The PDK used here is ASAP7 with modified .lib files: the timing, capacitance and power values were changed, while the .lef, .gds and wire RC files are unchanged. All results below are for the modified .lib, and differ from what the original PDK gives.

**config.mk**
```make
export PLATFORM = asap7
export DESIGN_NAME = fifo_drain_packer_flat
export DESIGN_NICKNAME = d
export VERILOG_FILES = /design/src/rtl/fifo_drain_packer_pkg.sv /design/src/rtl/fifo_drain_packer_if.sv /design/src/rtl/fifo_drain_packer_stream_out_reg.sv /design/src/rtl/fifo_drain_packer.sv /design/src/flat_wrapper.sv
export SDC_FILE = /design/constraint.sdc
export NUM_CORES = 1
export LEC_CHECK = 0
export ABC_AREA = 1
export BC_NLDM_LIB_FILES = /design/modified/asap7sc7p5t_AO_RVT_FF_nldm_211120.lib /design/modified/asap7sc7p5t_INVBUF_RVT_FF_nldm_220122.lib /design/modified/asap7sc7p5t_OA_RVT_FF_nldm_211120.lib /design/modified/asap7sc7p5t_SIMPLE_RVT_FF_nldm_211120.lib /design/modified/asap7sc7p5t_SEQ_RVT_FF_nldm_220123.lib
export BUFFER_PORTS_ARGS = -buffer_cell BUFx2_ASAP7_75t_R
export CORE_MARGIN = 3
export CORE_UTILIZATION = 55
export CORNER = BC
export CTS_BUF_LIST = BUFx16f_ASAP7_75t_R
export CTS_CLUSTER_DIAMETER = 5
export DETAILED_ROUTE_END_ITERATION = 16
export PLACE_DENSITY = 0.85
export SLEW_MARGIN = 40
export SYNTH_ARGS = -nofsm -noshare
export SYNTH_HDL_FRONTEND = slang
export SYNTH_HIERARCHICAL = 1
export SYNTH_MINIMUM_KEEP_SIZE = 0
export SYNTH_SLANG_ARGS = --single-unit
```
**constraint.sdc**
```tcl
# times in ps, capacitances in fF
create_clock -name clk -period 340 [get_ports clk]
set_clock_uncertainty 5 [all_clocks]
set_input_delay 68 -clock clk [delete_from_list [all_inputs] [get_ports clk]]
set_output_delay 68 -clock clk [all_outputs]
set_load 1 [all_outputs]
```
**src/rtl/fifo_drain_packer_pkg.sv**
```systemverilog
// Shared types and helpers for the FIFO drain packer.
package fifo_drain_packer_pkg;

  // Widest word the packer supports, in lanes.
  localparam int MAX_PACK = 8;

  typedef enum logic [1:0] {
    FILL  = 2'd0,
    HOLD  = 2'd1,
    DRAIN = 2'd2,
    EMIT  = 2'd3
  } state_e;

  // Lane-valid mask with the lowest cnt lanes set, limited to pack lanes.
  function automatic logic [MAX_PACK-1:0] keep_mask(input int cnt, input int pack);
    logic [MAX_PACK-1:0] m;
    m = '0;
    for (int i = 0; i < MAX_PACK; i++) begin
      m[i] = (i < cnt) && (i < pack);
    end
    return m;
  endfunction

endpackage

```
**src/rtl/fifo_drain_packer_if.sv**
```systemverilog
// Packed-word valid/ready output stream of the FIFO drain packer.
interface fifo_drain_packer_if #(
  parameter int DATA_WIDTH = 8,
  parameter int PACK       = 4
);
  logic                       m_valid;
  logic                       m_ready;
  logic [DATA_WIDTH*PACK-1:0] m_data;
  logic [PACK-1:0]            m_keep;
  logic                       m_last;

  modport master (output m_valid, m_data, m_keep, m_last, input m_ready);
  modport slave  (input m_valid, m_data, m_keep, m_last, output m_ready);
endinterface

```
**src/rtl/fifo_drain_packer_stream_out_reg.sv**
```systemverilog
// Single-entry valid/ready output register holding data, keep and last.
module fifo_drain_packer_stream_out_reg #(
  parameter int DATA_WIDTH = 8,
  parameter int PACK       = 4
) (
  input  logic                       clk,
  input  logic                       rst_n,
  input  logic                       load,
  input  logic [DATA_WIDTH*PACK-1:0] ld_data,
  input  logic [PACK-1:0]            ld_keep,
  input  logic                       ld_last,
  input  logic                       set_last,
  fifo_drain_packer_if.master        m_if
);

  logic                       valid_q, valid_d;
  logic [DATA_WIDTH*PACK-1:0] data_q, data_d;
  logic [PACK-1:0]            keep_q, keep_d;
  logic                       last_q, last_d;

  // Acceptance frees the slot; a load on the same edge refills it.
  always_comb begin
    valid_d = valid_q;
    data_d  = data_q;
    keep_d  = keep_q;
    last_d  = last_q;
    if (valid_q && m_if.m_ready) valid_d = 1'b0;
    if (load) begin
      valid_d = 1'b1;
      data_d  = ld_data;
      keep_d  = ld_keep;
      last_d  = ld_last;
    end else if (set_last) begin
      last_d = 1'b1;
    end
  end

  // Output register state.
  always_ff @(posedge clk or negedge rst_n) begin
    if (!rst_n) begin
      valid_q <= 1'b0;
      data_q  <= '0;
      keep_q  <= '0;
      last_q  <= 1'b0;
    end else begin
      valid_q <= valid_d;
      data_q  <= data_d;
      keep_q  <= keep_d;
      last_q  <= last_d;
    end
  end

  assign m_if.m_valid = valid_q;
  assign m_if.m_data  = data_q;
  assign m_if.m_keep  = keep_q;
  assign m_if.m_last  = last_q;

endmodule

```
**src/rtl/fifo_drain_packer.sv**
```systemverilog
// Pops FIFO entries, packs PACK of them per output word, and on flush drains
// the FIFO and emits any trailing partial word marked with keep and last.
module fifo_drain_packer
  import fifo_drain_packer_pkg::*;
#(
  parameter int DATA_WIDTH = 8,
  parameter int PACK       = 4
) (
  input  logic                  clk,
  input  logic                  rst_n,
  input  logic                  fifo_empty,
  output logic                  fifo_rd_en,
  input  logic [DATA_WIDTH-1:0] fifo_data,
  input  logic                  flush,
  fifo_drain_packer_if.master   m_if,
  output logic                  flush_done,
  output logic                  busy
);

  localparam int WORD_W = DATA_WIDTH * PACK;
  localparam int CNT_W  = $clog2(PACK + 1);

  state_e              state_q, state_d;
  logic [CNT_W-1:0]    asm_cnt_q, asm_cnt_d;
  logic [WORD_W-1:0]   asm_data_q, asm_data_d;
  logic                pending_q, pending_d;
  logic                emit_wait_q, emit_wait_d;
  logic                flush_done_q, flush_done_d;

  logic [WORD_W-1:0]   cap_data;
  logic [CNT_W-1:0]    cap_cnt;
  logic                full, out_free, rd_en;
  logic                load, ld_last, set_last;
  logic [WORD_W-1:0]   ld_data;
  logic [PACK-1:0]     ld_keep;

  // Reads only while the assembly buffer has room for every in-flight entry;
  // gated by reset so the FIFO never sees a strobe while the packer is held.
  assign rd_en = rst_n && !fifo_empty &&
                 ((int'(asm_cnt_q) + int'(pending_q)) < PACK) &&
                 (state_q == FILL || state_q == DRAIN);

  // Capture returning data, then decide word hand-off and state transitions.
  always_comb begin
    cap_data = asm_data_q;
    cap_cnt  = asm_cnt_q;
    if (pending_q && (int'(asm_cnt_q) < PACK)) begin
      cap_data[int'(asm_cnt_q)*DATA_WIDTH +: DATA_WIDTH] = fifo_data;
      cap_cnt = asm_cnt_q + CNT_W'(1);
    end
    full     = (int'(cap_cnt) == PACK);
    out_free = !m_if.m_valid || m_if.m_ready;

    state_d      = state_q;
    asm_cnt_d    = cap_cnt;
    asm_data_d   = cap_data;
    pending_d    = rd_en;
    emit_wait_d  = emit_wait_q;
    flush_done_d = 1'b0;
    load         = 1'b0;
    ld_data      = cap_data;
    ld_keep      = '1;
    ld_last      = 1'b0;
    set_last     = 1'b0;

    case (state_q)
      FILL: begin
        if (full) begin
          if (out_free) begin
            load       = 1'b1;
            asm_cnt_d  = '0;
            asm_data_d = '0;
          end else begin
            state_d = HOLD;
          end
        end
        if (flush) state_d = DRAIN;
      end
      HOLD: begin
        if (out_free) begin
          load       = 1'b1;
          asm_cnt_d  = '0;
          asm_data_d = '0;
          state_d    = FILL;
        end
        if (flush) state_d = DRAIN;
      end
      DRAIN: begin
        // A full word still waiting here simply becomes the final word later.
        if (full && out_free) begin
          load       = 1'b1;
          asm_cnt_d  = '0;
          asm_data_d = '0;
        end
        if (fifo_empty && !pending_q) state_d = EMIT;
      end
      EMIT: begin
        if (emit_wait_q) begin
          if (m_if.m_valid && m_if.m_ready) begin
            flush_done_d = 1'b1;
            emit_wait_d  = 1'b0;
            state_d      = FILL;
          end
        end else if (asm_cnt_q != '0) begin
          if (out_free) begin
            load        = 1'b1;
            ld_keep     = PACK'(keep_mask(int'(asm_cnt_q), PACK));
            ld_last     = 1'b1;
            asm_cnt_d   = '0;
            asm_data_d  = '0;
            emit_wait_d = 1'b1;
          end
        end else if (m_if.m_valid && !m_if.m_ready) begin
          // Nothing left to pack: tag the word still waiting downstream.
          set_last    = 1'b1;
          emit_wait_d = 1'b1;
        end else begin
          flush_done_d = 1'b1;
          state_d      = FILL;
        end
      end
      default: state_d = FILL;
    endcase
  end

  // Packer FSM and assembly state.
  always_ff @(posedge clk or negedge rst_n) begin
    if (!rst_n) begin
      state_q      <= FILL;
      asm_cnt_q    <= '0;
      asm_data_q   <= '0;
      pending_q    <= 1'b0;
      emit_wait_q  <= 1'b0;
      flush_done_q <= 1'b0;
    end else begin
      state_q      <= state_d;
      asm_cnt_q    <= asm_cnt_d;
      asm_data_q   <= asm_data_d;
      pending_q    <= pending_d;
      emit_wait_q  <= emit_wait_d;
      flush_done_q <= flush_done_d;
    end
  end

  fifo_drain_packer_stream_out_reg #(
    .DATA_WIDTH (DATA_WIDTH),
    .PACK       (PACK)
  ) u_out_reg (
    .clk      (clk),
    .rst_n    (rst_n),
    .load     (load),
    .ld_data  (ld_data),
    .ld_keep  (ld_keep),
    .ld_last  (ld_last),
    .set_last (set_last),
    .m_if     (m_if)
  );

  assign fifo_rd_en = rd_en;
  assign flush_done = flush_done_q;
  assign busy       = (state_q != FILL) || pending_q;

endmodule

```
**src/flat_wrapper.sv**
```systemverilog
// flat-port wrapper written by rule: the top's interface ports become plain ports
module fifo_drain_packer_flat import fifo_drain_packer_pkg::*;
#(
  parameter int DATA_WIDTH = 8,
  parameter int PACK       = 4
)
  (clk, rst_n, fifo_empty, fifo_rd_en, fifo_data, flush, flush_done, busy, m_if_m_valid, m_if_m_data, m_if_m_keep, m_if_m_last, m_if_m_ready);
  fifo_drain_packer_if #(.DATA_WIDTH(DATA_WIDTH), .PACK(PACK)) m_if_i ();
  input  logic clk;
  input  logic rst_n;
  input  logic fifo_empty;
  output logic fifo_rd_en;
  input  logic [DATA_WIDTH-1:0] fifo_data;
  input  logic flush;
  output logic flush_done;
  output logic busy;
  output wire logic [$bits(m_if_i.m_valid)-1:0] m_if_m_valid;
  output wire logic [$bits(m_if_i.m_data)-1:0] m_if_m_data;
  output wire logic [$bits(m_if_i.m_keep)-1:0] m_if_m_keep;
  output wire logic [$bits(m_if_i.m_last)-1:0] m_if_m_last;
  input wire logic [$bits(m_if_i.m_ready)-1:0] m_if_m_ready;
  assign m_if_m_valid = m_if_i.m_valid;
  assign m_if_m_data = m_if_i.m_data;
  assign m_if_m_keep = m_if_i.m_keep;
  assign m_if_m_last = m_if_i.m_last;
  assign m_if_i.m_ready = m_if_m_ready;
  fifo_drain_packer #(.DATA_WIDTH(DATA_WIDTH), .PACK(PACK)) u_core (.clk(clk), .rst_n(rst_n), .fifo_empty(fifo_empty), .fifo_rd_en(fifo_rd_en), .fifo_data(fifo_data), .flush(flush), .m_if(m_if_i), .flush_done(flush_done), .busy(busy));
endmodule
```
**asap7_excerpts/config.mk**
```make
# Some lines of asap7/config.mk
# The design's config.mk overrides what is set with ?=.
export DONT_USE_CELLS          = *x1p*_ASAP7* *xp*_ASAP7*
export DONT_USE_CELLS          += SDF* ICG*
export IO_PLACER_H             ?= M4
export IO_PLACER_V             ?= M5
export MIN_ROUTING_LAYER       ?= M2
export MIN_CLK_ROUTING_LAYER   ?= M4
export MAX_ROUTING_LAYER       ?= M7
```
**asap7_excerpts/tech.lef**
```lef
# Some lines of asap7/lef/asap7_tech_1x_201209.lef
LAYER M1
  TYPE ROUTING ;
  DIRECTION VERTICAL ;
  PITCH 0.036 ;
  WIDTH 0.018 ;
END M1
LAYER M2
  TYPE ROUTING ;
  DIRECTION HORIZONTAL ;
  WIDTH 0.018 ;
  PITCH 0.045 0.036 ;
END M2
LAYER M3
  TYPE ROUTING ;
  DIRECTION VERTICAL ;
  PITCH 0.036 ;
  WIDTH 0.018 ;
END M3
LAYER M4
  TYPE ROUTING ;
  DIRECTION HORIZONTAL ;
  PITCH 0.048 ;
  WIDTH 0.024 ;
END M4
LAYER M5
  TYPE ROUTING ;
  DIRECTION VERTICAL ;
  PITCH 0.048 ;
  WIDTH 0.024 ;
END M5
LAYER M6
  TYPE ROUTING ;
  DIRECTION HORIZONTAL ;
  PITCH 0.064 ;
  WIDTH 0.032 ;
END M6
LAYER M7
  TYPE ROUTING ;
  DIRECTION VERTICAL ;
  PITCH 0.064 ;
  WIDTH 0.032 ;
  TYPE ROUTING ;
  DIRECTION VERTICAL ;
END M7
# Some lines of asap7/lef/asap7sc7p5t_28_R_1x_220121a.lef
SITE asap7sc7p5t
  CLASS CORE ;
  SIZE 0.054 BY 0.270 ;
END asap7sc7p5t
```
**asap7_excerpts/setRC.tcl**
```tcl
# Some lines of asap7/setRC.tcl
# Resistance in kohm and capacitance in fF, per um of wire. Final timing uses extracted values instead.
set_layer_rc -layer M2 -resistance 4.62311E-02 -capacitance 1.84542E-01
set_layer_rc -layer M3 -resistance 3.63251E-02 -capacitance 1.53955E-01
set_layer_rc -layer M4 -resistance 2.03083E-02 -capacitance 1.89434E-01
set_layer_rc -layer M5 -resistance 1.93005E-02 -capacitance 1.71593E-01
set_layer_rc -layer M6 -resistance 1.18619E-02 -capacitance 1.76146E-01
set_layer_rc -layer M7 -resistance 1.25311E-02 -capacitance 1.47030E-01
set_wire_rc -signal -resistance 3.23151E-02 -capacitance 1.73323E-01
set_wire_rc -clock -resistance 5.13971E-02 -capacitance 1.44549E-01
```
**asap7_excerpts/modified/cells.lib**
```liberty
/* modified .lib: these are not the original PDK's values */
/* Excerpt of the modified library that the flow read. It holds, for a selection of cell families,
   the type with the most total area after synthesis of run 1. Some cells of the worst setup path
   after layout of run 1 are included. Some of that path's arcs have their delay table, with only
   the index points near the path's slews and loads. Of an arc's conditions, only those that set its
   delay on the path are kept. Further tables are examples, with their first few index points only.
   All files have the units and conditions of the first. Everything else is left out. */
/* /design/modified/asap7sc7p5t_AO_RVT_FF_nldm_211120.lib (modified) */
library (asap7sc7p5t_AO_RVT_FF_nldm_211120) {
  delay_model : table_lookup;
  capacitive_load_unit (1,ff);
  leakage_power_unit : "1pW";
  time_unit : "1ps";
  voltage_unit : "1V";
  nom_voltage : 0.77;
  lu_table_template (delay_template_7x7_x1) {
    variable_1 : input_net_transition;
    variable_2 : total_output_net_capacitance;
  }
  cell (AO21x1_ASAP7_75t_R) {
    area : 0.08748;
    leakage_power () {
      value : 135.325;
    }
    pin (Y) {
      direction : output;
      function : "(A1 * A2) + (B)";
    }
    pin (A1) {
      direction : input;
      capacitance : 0.514607;
    }
    pin (A2) {
      direction : input;
      capacitance : 0.526364;
    }
    pin (B) {
      direction : input;
      capacitance : 0.526604;
    }
  }
  cell (AO32x1_ASAP7_75t_R) {
    area : 0.11664;
    pin (Y) {
      direction : output;
      function : "(A1 * A2 * A3) + (B1 * B2)";
      timing () {
        related_pin : "B2";
        timing_sense : positive_unate;
        timing_type : combinational;
        when : "(A1 * A2 * !A3 * B1)";
        cell_fall (delay_template_7x7_x1) {
          index_1 ("10, 20, 40, 80");
          index_2 ("1.44, 2.88");
          values ( \
            "26.0938, 30.4088", \
            "29.3697, 33.7059", \
            "35.5267, 40.0151", \
            "44.48, 48.9906" \
          );
        }
      }
    }
    pin (A1) {
      direction : input;
      capacitance : 0.461424;
    }
    pin (A2) {
      direction : input;
      capacitance : 0.389882;
    }
    pin (A3) {
      direction : input;
      capacitance : 0.429482;
    }
    pin (B1) {
      direction : input;
      capacitance : 0.403304;
    }
    pin (B2) {
      direction : input;
      capacitance : 0.367764;
    }
  }
}
/* /design/modified/asap7sc7p5t_INVBUF_RVT_FF_nldm_220122.lib (modified) */
library (asap7sc7p5t_INVBUF_RVT_FF_nldm_211120) {
  lu_table_template (delay_template_7x7_x1) {
    variable_1 : input_net_transition;
    variable_2 : total_output_net_capacitance;
  }
  cell (BUFx12f_ASAP7_75t_R) {
    area : 0.26244;
    leakage_power () {
      value : 876.725;
    }
    pin (Y) {
      direction : output;
      function : "A";
    }
    pin (A) {
      direction : input;
      capacitance : 2.36759;
    }
  }
  cell (BUFx3_ASAP7_75t_R) {
    area : 0.08748;
    pin (Y) {
      direction : output;
      function : "A";
      timing () {
        related_pin : "A";
        timing_sense : positive_unate;
        timing_type : combinational;
        cell_fall (delay_template_7x7_x1) {
          index_1 ("20, 40, 80");
          index_2 ("5.76, 11.52");
          values ( \
            "20.984, 25.7483", \
            "25.7683, 30.6263", \
            "32.4671, 37.439" \
          );
        }
      }
    }
    pin (A) {
      direction : input;
      capacitance : 0.631097;
    }
  }
  cell (INVx1_ASAP7_75t_R) {
    area : 0.04374;
    leakage_power () {
      value : 72.408;
    }
    pin (Y) {
      direction : output;
      function : "!A";
      timing () {
        related_pin : "A";
        timing_sense : negative_unate;
        timing_type : combinational;
        cell_rise (delay_template_7x7_x1) {
          index_1 ("20, 40");
          index_2 ("1.44, 2.88");
          values ( \
            "15.5987, 21.7003", \
            "20.7714, 28.9449" \
          );
        }
      }
    }
    pin (A) {
      direction : input;
      capacitance : 0.581159;
    }
  }
}
/* /design/modified/asap7sc7p5t_OA_RVT_FF_nldm_211120.lib (modified) */
library (asap7sc7p5t_OA_RVT_FF_nldm_211120) {
  lu_table_template (delay_template_7x7_x1) {
    variable_1 : input_net_transition;
    variable_2 : total_output_net_capacitance;
  }
  power_lut_template (power_template_7x7_x1) {
    variable_1 : input_transition_time;
    variable_2 : total_output_net_capacitance;
  }
  cell (OAI21x1_ASAP7_75t_R) {
    area : 0.11664;
    leakage_power () {
      value : 121.794;
    }
    pin (Y) {
      direction : output;
      function : "(!A1 * !A2) + (!B)";
      timing () {
        related_pin : "A2";
        timing_sense : negative_unate;
        timing_type : combinational;
        cell_rise (delay_template_7x7_x1) {
          index_1 ("20, 40");
          index_2 ("0.72, 1.44, 2.88");
          values ( \
            "10.8347, 13.0538, 17.145", \
            "13.535, 16.2447, 20.985" \
          );
        }
      }
      internal_power () {
        related_pin : "B";
        when : "(!A1 * A2)";
        rise_power (power_template_7x7_x1) {
          index_1 ("5, 10, 20");
          index_2 ("0.72, 1.44");
          values ( \
            "0.461781, 0.47071", \
            "0.451083, 0.456471", \
            "0.451211, 0.4553" \
          );
        }
      }
    }
    pin (A1) {
      direction : input;
      capacitance : 1.11529;
    }
    pin (A2) {
      direction : input;
      capacitance : 0.971028;
    }
    pin (B) {
      direction : input;
      capacitance : 1.241;
    }
  }
}
/* /design/modified/asap7sc7p5t_SIMPLE_RVT_FF_nldm_211120.lib (modified) */
library (asap7sc7p5t_SIMPLE_RVT_FF_nldm_250407) {
  lu_table_template (delay_template_7x7) {
    variable_1 : input_net_transition;
    variable_2 : total_output_net_capacitance;
  }
  power_lut_template (power_template_7x7) {
    variable_1 : input_transition_time;
    variable_2 : total_output_net_capacitance;
  }
  cell (AND2x2_ASAP7_75t_R) {
    area : 0.08748;
    cell_leakage_power : 187.348;
    leakage_power () {
      value : 187.348;
    }
    pin (Y) {
      direction : output;
      function : "(A * B)";
    }
    pin (A) {
      direction : input;
      capacitance : 0.593803;
    }
    pin (B) {
      direction : input;
      capacitance : 0.605862;
    }
  }
  cell (AND3x1_ASAP7_75t_R) {
    area : 0.08748;
    pin (Y) {
      direction : output;
      function : "(A * B * C)";
      timing () {
        related_pin : "A";
        timing_sense : positive_unate;
        timing_type : combinational;
        cell_rise (delay_template_7x7) {
          index_1 ("20, 40, 80");
          index_2 ("0.72, 1.44, 2.88, 5.76");
          values ( \
            "17.6635, 19.982, 23.9487, 31.0704", \
            "20.7012, 23.043, 27.112, 34.3779", \
            "25.0039, 27.3698, 31.3959, 38.6393" \
          );
        }
      }
    }
    pin (A) {
      direction : input;
      capacitance : 0.685988;
    }
    pin (B) {
      direction : input;
      capacitance : 0.643069;
    }
    pin (C) {
      direction : input;
      capacitance : 0.677688;
    }
  }
  cell (NAND2x1_ASAP7_75t_R) {
    area : 0.08748;
    cell_leakage_power : 80.3251;
    leakage_power () {
      value : 80.3251;
    }
    pin (Y) {
      direction : output;
      function : "(!A) + (!B)";
      timing () {
        related_pin : "A";
        timing_sense : negative_unate;
        timing_type : combinational;
        cell_rise (delay_template_7x7) {
          index_1 ("5, 10, 20");
          index_2 ("0.72, 1.44");
          values ( \
            "7.91004, 9.95234", \
            "9.58186, 11.6364", \
            "12.5402, 14.9847" \
          );
        }
      }
      internal_power () {
        related_pin : "B";
        rise_power (power_template_7x7) {
          index_1 ("5, 10, 20");
          index_2 ("0.72, 1.44");
          values ( \
            "0.271942, 0.29732", \
            "0.248027, 0.270045", \
            "0.239572, 0.252744" \
          );
        }
      }
    }
    pin (A) {
      direction : input;
      capacitance : 1.15451;
    }
    pin (B) {
      direction : input;
      capacitance : 1.15619;
    }
  }
  cell (NOR2x1_ASAP7_75t_R) {
    area : 0.08748;
    pin (Y) {
      direction : output;
      function : "(!A * !B)";
      timing () {
        related_pin : "B";
        timing_sense : negative_unate;
        timing_type : combinational;
        cell_rise (delay_template_7x7) {
          index_1 ("20, 40");
          index_2 ("2.88, 5.76");
          values ( \
            "19.8058, 28.8728", \
            "25.3339, 36.409" \
          );
        }
      }
    }
    pin (A) {
      direction : input;
      capacitance : 1.01318;
    }
    pin (B) {
      direction : input;
      capacitance : 1.0269;
    }
  }
  cell (NOR2x2_ASAP7_75t_R) {
    area : 0.1458;
    cell_leakage_power : 172.487;
    leakage_power () {
      value : 172.487;
    }
    pin (Y) {
      direction : output;
      function : "(!A * !B)";
    }
    pin (A) {
      direction : input;
      capacitance : 1.96073;
    }
    pin (B) {
      direction : input;
      capacitance : 2.07072;
    }
  }
  cell (OR4x1_ASAP7_75t_R) {
    area : 0.10206;
    cell_leakage_power : 94.2403;
    leakage_power () {
      value : 94.2403;
    }
    pin (Y) {
      direction : output;
      function : "(A) + (B) + (C) + (D)";
      timing () {
        related_pin : "A";
        timing_sense : positive_unate;
        timing_type : combinational;
        cell_rise (delay_template_7x7) {
          index_1 ("5, 10, 20");
          index_2 ("0.72, 1.44");
          values ( \
            "12.8884, 15.5496", \
            "14.73, 17.3943", \
            "17.2685, 19.9859" \
          );
        }
      }
    }
    pin (A) {
      direction : input;
      capacitance : 0.518975;
    }
    pin (B) {
      direction : input;
      capacitance : 0.48478;
    }
    pin (C) {
      direction : input;
      capacitance : 0.483744;
    }
    pin (D) {
      direction : input;
      capacitance : 0.49805;
    }
  }
  cell (TIEHIx1_ASAP7_75t_R) {
    area : 0.04374;
    cell_leakage_power : 1.1416;
    leakage_power () {
      value : 1.1416;
    }
    pin (H) {
      direction : output;
      function : "1";
    }
  }
}
/* /design/modified/asap7sc7p5t_SEQ_RVT_FF_nldm_220123.lib (modified) */
library (asap7sc7p5t_SEQ_RVT_FF_nldm_220123) {
  lu_table_template (delay_template_7x7) {
    variable_1 : input_net_transition;
    variable_2 : total_output_net_capacitance;
  }
  power_lut_template (passive_power_template_7x1) {
    variable_1 : input_transition_time;
  }
  cell (DFFASRHQNx1_ASAP7_75t_R) {
    area : 0.37908;
    leakage_power () {
      value : 398.502;
    }
    pin (QN) {
      direction : output;
      function : "IQN";
      timing () {
        related_pin : "CLK";
        timing_sense : non_unate;
        timing_type : rising_edge;
        cell_fall (delay_template_7x7) {
          index_1 ("5, 10, 20");
          index_2 ("0.72, 1.44, 2.88, 5.76");
          values ( \
            "52.227, 57.8302, 66.8619, 80.6376", \
            "54.4181, 60.0284, 69.0611, 82.8326", \
            "58.4252, 64.0267, 73.0717, 86.8439" \
          );
        }
      }
    }
    pin (CLK) {
      direction : input;
      capacitance : 0.488057;
      internal_power () {
        when : "(!D * !RESETN * !SETN * !QN)";
        rise_power (passive_power_template_7x1) {
          index_1 ("5, 10, 20");
          values ( \
            "0.344535, 0.33955, 0.334721" \
          );
        }
      }
    }
    pin (D) {
      direction : input;
      capacitance : 0.604726;
    }
    pin (RESETN) {
      direction : input;
      capacitance : 0.778822;
    }
    pin (SETN) {
      direction : input;
      capacitance : 1.12953;
    }
    ff (IQN,IQNN) {
      clear : "!SETN";
      clocked_on : "CLK";
      next_state : "!D";
      preset : "!RESETN";
    }
  }
}
```
The following results are with the modified .lib, not the original.
Use of the excerpt's cells after synthesis of run 1
- instances and area (cell type ; count ; area (µm²)):
    DFFASRHQNx1 ; 78 ; 29.568
    NAND2x1 ; 62 ; 5.424
    OAI21x1 ; 45 ; 5.249
    INVx1 ; 108 ; 4.724
    NOR2x2 ; 30 ; 4.374
    BUFx12f ; 8 ; 2.100
    AO21x1 ; 23 ; 2.012
    NOR2x1 ; 10 ; 0.875
    AND2x2 ; 4 ; 0.350
    OR4x1 ; 3 ; 0.306
    BUFx3 ; 3 ; 0.262
    AND3x1 ; 2 ; 0.175
    AO32x1 ; 1 ; 0.117
    TIEHIx1 ; 2 ; 0.087
    types not in the excerpt (13) ; 66 ; 6.926
    all cells ; 445 ; 62.548

Worst setup path after layout of run 1, arc by arc
With extracted wires. A load is pins plus wire; the timer also models wire resistance, so a delay can differ from the table's value at that load.
- path kind: register to register
- launch clock arrival: 36.1 ps
- arcs (cell type ; pins ; edge in and out ; wire delay to the input (ps) ; slew at the input (ps) ; fanout ; output load (fF) ; cell delay (ps)):
    DFFASRHQNx1 ; CLK->QN ; rise->fall ; 0.0 ; 8.9 ; 2 ; 2.10 ; 63.5
    INVx1 ; A->Y ; fall->rise ; 0.3 ; 33.4 ; 4 ; 2.64 ; 25.3
    INVx1 ; A->Y ; rise->fall ; 0.1 ; 32.0 ; 2 ; 1.69 ; 17.2
    NOR2x1 ; B->Y ; fall->rise ; 0.1 ; 21.6 ; 6 ; 5.36 ; 27.8
    AND3x1 ; A->Y ; rise->rise ; 0.7 ; 44.7 ; 2 ; 1.88 ; 24.8
    INVx1 ; A->Y ; rise->fall ; 0.1 ; 15.0 ; 3 ; 2.30 ; 15.2
    AO32x1 ; B2->Y ; fall->fall ; 0.1 ; 20.3 ; 1 ; 1.51 ; 29.6
    AND2x6 ; A->Y ; fall->fall ; 0.1 ; 13.6 ; 37 ; 44.51 ; 25.6
    BUFx3 ; A->Y ; fall->fall ; 17.3 ; 66.0 ; 9 ; 10.94 ; 34.2
    OAI21x1 ; A2->Y ; fall->rise ; 0.8 ; 23.6 ; 1 ; 0.87 ; 11.8
- data arrival time: 330.7 ps
- data required time: 348.6 ps
- setup slack: 17.9 ps

The following results are with the modified .lib, not the original.
==> results of run 1 <==
area by class of cell:
type / count / area, um2
Inverter: 112 / 5.016
Tap cell: 76 / 2.216
Sequential cell: 78 / 29.57
Tie cell: 79 / 3.455
Clock inverter: 6 / 0.4374
Multi-Input combinational cell: 235 / 24.86
Clock buffer: 9 / 2.887
Timing Repair Buffer: 70 / 5.642
Fill cell: 562 / 35.06
cell usage in the layout (no fill, tap or decap), types with 2 or more instances in the layout:
master       netlist  routed
INVx1            108     108
OR2x2              2       2
TIEHIx1            2      79
NAND2x1           62      62
NAND3x1            2       2
INVx2              1       4
INVx4              1       4
AND3x1             2       2
OA21x2            34      34
BUFx6f             2       5
AO21x1            23      23
NOR2x1            10      10
INVx3              2       2
BUFx3              3      12
DFFASRHQNx1       78      78
AND4x1             3       3
OAI21x1           45      45
BUFx2              5      53
OR4x1              3       3
AOI21x1           11      11
AND2x2             4       4
BUFx16f            0       9
NOR2x2            30      30
critical path, cell delays in order (launching register included):
cell	delay, ps
DFFASRHQNx1	64
INVx1	25
INVx1	17
NOR2x1	28
AND3x1	25
INVx1	15
AO32x1	30
AND2x6	26
BUFx3	34
OAI21x1	12
routing by layer:
layer / vias up / track usage
M7: - / 0
M6: 0 / 0
M5: 0 / 0.01228
M4: 40 / 0.02350
M3: 227 / 0.1046
M2: 2145 / 0.1068
M1: 1539 / -
metrics by stage:
stage               hold slack [ps]  cells  setup slack [ps]  power (uW)    util
finish                        30.80    665             17.93        1442  0.6787
global route                  29.25    665             5.829        1499  0.6787
CTS                           28.56    663             22.53        1448  0.6771
detailed placement            45.85    648             26.49        1128  0.6467
global placement              45.74    648             36.78        1119  0.6467
floorplan                     38.83    522             32.14        1076       -
where the power goes:
group          switching (uW)  leakage, uW  total, uW  internal [uW]
Combinational             439       0.0378        685            246
Sequential               55.4       0.0169        438            383
Clock                     142      0.00558        319            177
Total                     637       0.0602       1440            805
cells by family (layout without fill, tap and decap cells):
group                  after synthesis  after routing  share of synthesized area
AND/OR/NAND/NOR                    120            120                     0.2019
other                                2             79                   0.001399
AO/OA/AOI/OAI                      115            115                     0.1956
buffers and inverters              130            197                     0.1284
flip-flops                          78             78                     0.4727
final timing paths:
check                                                              from                                      endpoint  slack (ps)
min reg2reg                u_core/u_out_reg/m_if.m_data[28]$_DFFE_PN0P_  u_core/u_out_reg/m_if.m_data[28]$_DFFE_PN0P_          46
max                           u_core/u_out_reg/m_if.m_valid$_DFFE_PN0P_  u_core/u_out_reg/m_if.m_data[27]$_DFFE_PN0P_          18
min in group asynchronous                                         rst_n  u_core/u_out_reg/m_if.m_data[10]$_DFFE_PN0P_          39
min                                                        m_if_m_ready     u_core/u_out_reg/m_if.m_valid$_DFFE_PN0P_          31
max in group asynchronous                                         rst_n  u_core/u_out_reg/m_if.m_data[28]$_DFFE_PN0P_         248
max reg2reg                   u_core/u_out_reg/m_if.m_valid$_DFFE_PN0P_  u_core/u_out_reg/m_if.m_data[27]$_DFFE_PN0P_          18
state kept, by name, summed over array words and instances, names as in the netlist:
register	count
u_core/emit_wait_q	1
u_core/u_out_reg/m_if.m_valid	1
u_core/asm_cnt_q	3
u_core/u_out_reg/m_if.m_last	1
u_core/pending_q	1
u_core/u_out_reg/m_if.m_data	32
u_core/state_q	2
u_core/flush_done	1
u_core/u_out_reg/m_if.m_keep	4
u_core/asm_data_q	32
cell usage after synthesis (4+ instances only):
library cell	instances	share of area
AND2x2	4	0.0056
BUFx2	5	0.0058
INVx1	108	0.076
AO21x1	23	0.032
OA21x2	34	0.055
DFFASRHQNx1	78	0.47
NOR2x1	10	0.014
NAND2x1	62	0.087
NOR2x2	30	0.070
OAI21x1	45	0.084
AOI21x1	11	0.021
BUFx12f	8	0.034
what timing repair did:
item                                    CTS  global route
setup buffers                             0             2
endpoints found under the setup margin    0             3
resized for setup                         0             0
hold buffers                              0             0
==> impl_results.md, run 1 <==
- Hold Path Class: in -> reg
- Die area: 277.7 um2
- Dpl hpwl: 877.2 um
- CP Capture Type: flip-flop
- TritonCTS clock tree: done
- Max cap viols: 0
- I/O Buffers: 53
- Max Fanout on Critical Path: 37
- Fraction of registers with async set/reset: 1.000
- First-pass GRT wire length: 1859 um
- Post-layout net count: 598
- M2 WL: 401 um
- Post-Route WL: 1153 um
- Final Hold Vio Count: 0
- Total GRT Usage: 0.05100
- Vias in the first global route: 3720
- Post-DP Area: 70.58 um2
- Syn_area_per_cell: 0.1406 um2
- Routed Antenna Nets: 0
- Share of cells above drive strength 1: 0.2750
- M3 wire length: 586 um
- CORE AREA: 109.1 um2
- Placer Congestion: 0.5525
- Final critical-path required period: 322.1 ps
- Row Count: 38
- Post-Syn Instances: 445
- Seq/Total Area, Yosys: 0.4727
- Final Max Slew Viols: 0
- Vias: 3951
- # DRC: 0
- Pwr/cell area: 19470 nW/um2
- Clock slew at reported path FFs: 9 ps
- Slew margin rel.: 0.6312
- Synth Register Bits: 78
- Worst reg2reg path depth: 9
- Leakage power: 0.06023 uW
- Status: completed
- Chip height: 16.66 um
- Clock latency on the worst-skew pair: 37 ps
- Number of DRC markers in iteration 0: 124
- Total Neg Setup Slack: 0 ps
- Library cells used by synthesis: 27
- WP data arrival: 331 ps
- Design Area, Final: 74.08 um2
- Largest net degree at the start of global routing: 79
- Num CTS Buffers: 9
- Area Growth Syn to Fin: 18.44%
- Warnings from Yosys: 34
- Clk root buf: BUFx16f
- Initial core utilization: 0.5731
- Vias/cell: 5.941
- Final setup viols: 0
- Dominant synthesized flop cell: DFFASRHQNx1
- RSZ-0062 raised after global routing: false
- Worst-Margin Slew: 118.0 ps
- Diode count: 0
- Final worst path period share: 0.9473
- Hold path depth: 2
- Num ports: 54
- Max layer used: M5
- Syn Std Cell Area: 62.55 um2
- Max rail drop VDD: 7383 uV
- Crit path required time: 349 ps
- CTS max path bufs: 2
- DRT Pass-1 Iters: 4
- Avg WL per Cell: 1.734 um
- DR WL M4: 137 um
- Total gr overflow: 0
- CTS H-tree depth: 3
- Startpoint types: flip-flop
- Die extent in x: 16.66 um
- Sink Count: 78
- Max Clock Freq: 3105 MHz
- CP Class: reg -> reg
(Power assumes the default switching activity.)
==> inputs of run 2 (changes only) <==
CTS_BUF_LIST = BUFx4_ASAP7_75t_R BUFx8_ASAP7_75t_R BUFx16f_ASAP7_75t_R   (was BUFx16f_ASAP7_75t_R)
The following results are with the modified .lib, not the original.
==> run 2 against run 1 <==
Combinational power hardly changed. Critical endpoint is now u_core/u_out_reg/m_if.m_data[24]$_DFFE_PN0P_. Non-clock buffer count did not move. Wire length fell by 1.4%. Die area did not move. Register-to-register slack lost 2 ps. Worst setup slack worse by 2.2 ps. Cell count is the same. Critical path depth is the same. Cell area fell by 2.2%. Clock-buffer cell count grew 3. Sequential share of layout area is 0.89 points higher. Total power fell by 9.1%.
==> impl_results.md, run 2 (same netlist as run 1, synthesis figures left out) <==
- Sink Count: 78
- DR WL M4: 122 um
- Number of DRC markers in iteration 0: 125
- Dpl hpwl: 877.2 um
- Routed Antenna Nets: 0
- CORE AREA: 109.1 um2
- Hold_buf cts: 0
- Slew margin rel.: 0.5856
- RSZ-0062 raised after global routing: false
- Total Neg Setup Slack: 0 ps
- WP data arrival: 345 ps
- M3 wire length: 576 um
- Chip height: 16.66 um
- Startpoint types: flip-flop
- CTS H-tree depth: 3
- Final worst path period share: 0.9537
- Hold path depth: 2
- Final critical-path required period: 324.3 ps
- Final Max Slew Viols: 0
- Share of cells above drive strength 1: 0.2750
- Slowest library cell on the worst path: DFFASRHQNx1
- Die extent in x: 16.66 um
- Hold Path Sink: u_core/u_out_reg/m_if.m_valid$_DFFE_PN0P_
- # DRC: 0
- Clock slew at reported path FFs: 17 ps
- Fill count: 586
- RR Endpoint: u_core/u_out_reg/m_if.m_data[24]$_DFFE_PN0P_
- Total GRT Usage: 0.05071
- Clk root buf: BUFx4
- Post-Route WL: 1137 um
- Num ports: 54
- Vias/cell: 6.002
- Area Growth Syn to Fin: 15.85%
- Max Fanout on Critical Path: 37
- Most frequent cells in the layout: INVx1, TIEHIx1, DFFASRHQNx1
- Final setup viols: 0
- Clock latency on the worst-skew pair: 46 ps
- FF-to-FF Start: u_core/u_out_reg/m_if.m_valid$_DFFE_PN0P_
- First-pass GRT wire length: 1845 um
- Placer Congestion: 0.5525
- Leakage power: 0.05700 uW
- Initial core utilization: 0.5731
- Worst path cell trace: INVx1, INVx1, NOR2x1, AND3x1, INVx1, AO32x1, AND2x6, BUFx3, OAI21x1
- Hold_sp: m_if_m_ready
- I/O Buffers: 53
- Avg WL per Cell: 1.710 um
- Num CTS Buffers: 9
- CP delay by family, top: buffers and inverters
- Commonest non-fill, non-tap cell in the layout: INVx1
- Crit path buf inv count: 4
- Vias: 3991
- Hold Path Class: in -> reg
- Largest net degree at the start of global routing: 79
- Post-layout net count: 598
- TritonCTS clock tree: done
- DRT Pass-1 Iters: 3
- Status: completed
- Diode count: 0
- CP Class: reg -> reg
- Pwr/cell area: 18100 nW/um2
- Max cap viols: 0
- Max rail drop VDD: 6729 uV
- Worst reg2reg path depth: 9
- M2 WL: 407 um
- Vias in the first global route: 3735
- Crit path required time: 361 ps
- Slowest stage delay, CP: 67 ps
- Final Hold Vio Count: 0
- Setup slack, reg-to-reg: 16 ps
- Max Clock Freq: 3084 MHz
- Most frequent CP cell: INVx1
- Die area: 277.7 um2
- Final core area utilization: 0.6639
- CP Capture Type: flip-flop
- Worst-Margin Slew: 132.6 ps
- Row Count: 38
- CTS max path bufs: 2
- Total gr overflow: 0
## run 2: cell types whose count changed in the layout (fill, tap and decap cells not counted)
| cell | before | now |
|---|---|---|
| BUFx4 | 0 | 9 |
| BUFx8 | 0 | 3 |
| BUFx16f | 9 | 0 |
| INVx2 | 4 | 1 |
## run 2: worst max-delay path by stage
stage          slack [ps]                                      start                                      endpoint  cells past startpoint
2_1_floorplan          32              u_core/asm_cnt_q[2]$_DFF_PN0_   u_core/u_out_reg/m_if.m_keep[3]$_DFFE_PN0P_                     13
4_1_cts                23              u_core/asm_cnt_q[0]$_DFF_PN0_  u_core/u_out_reg/m_if.m_data[20]$_DFFE_PN0P_                     10
6_report               16  u_core/u_out_reg/m_if.m_valid$_DFFE_PN0P_  u_core/u_out_reg/m_if.m_data[24]$_DFFE_PN0P_                      9
3_3_place_gp           37              u_core/asm_cnt_q[0]$_DFF_PN0_  u_core/u_out_reg/m_if.m_data[24]$_DFFE_PN0P_                     10
3_5_place_dp           26              u_core/asm_cnt_q[0]$_DFF_PN0_  u_core/u_out_reg/m_if.m_data[20]$_DFFE_PN0P_                     10
5_1_grt                 6  u_core/u_out_reg/m_if.m_valid$_DFFE_PN0P_  u_core/u_out_reg/m_if.m_data[29]$_DFFE_PN0P_                     10
## run 2: timing repair
| item | in CTS | in global routing |
|---|---|---|
| setup buffers | 0 | 2 |
| endpoints found under the hold margin | 0 | 0 |
| gates resized for setup | 0 | 0 |
| endpoints found under the setup margin | 0 | 3 |
## run 2: area by class of cell
class,instances,area (um2),area share
multi-input combinational,235,24.86,0.3431
tie,79,3.455,0.04769
clock buffer,12,1.443,0.01992
sequential,78,29.57,0.4080
clock inverter,3,0.2624,0.003622
inverter,112,5.016,0.06922
timing repair buffer,70,5.642,0.07787
tap,76,2.216,0.03058
## run 2: power by group
group | switching (uW) | leakage, uW | total, uW | internal (uW)
clock network | 116 | 0.00235 | 193 | 77.1
logic | 438 | 0.0378 | 683 | 246
registers | 55.3 | 0.0169 | 435 | 379
## run 2: worst reg2reg max path, stage by stage, from the launching register on
cell,delay [ps]
DFFASRHQNx1,67
INVx1,26
INVx1,17
NOR2x1,27
AND3x1,25
INVx1,15
AO32x1,30
AND2x6,25
BUFx3,54
OAI21x1,13
## run 2: per-layer routing
layer / vias to the layer above / share of wire / GRT usage
M7: - / 0 / 0
M3: 224 / 0.51 / 0.1029
M5: 0 / 0.026 / 0.01651
M1: 1539 / - / -
M4: 41 / 0.11 / 0.02113
M2: 2187 / 0.36 / 0.1057
M6: 0 / 0 / 0
## run 2: metrics by stage
step                hold slack [ps]  cells  setup WS, ps  power [uW]  cell area [um2]
floorplan                     38.83    522         32.14        1076            65.92
global route                  14.79    665         6.100        1369            72.46
finish                        17.69    665         15.73        1311            72.46
detailed placement            45.85    648         26.49        1128            70.58
global placement              45.74    648         36.78        1119            70.58
CTS                           16.73    663         23.05        1318            72.29
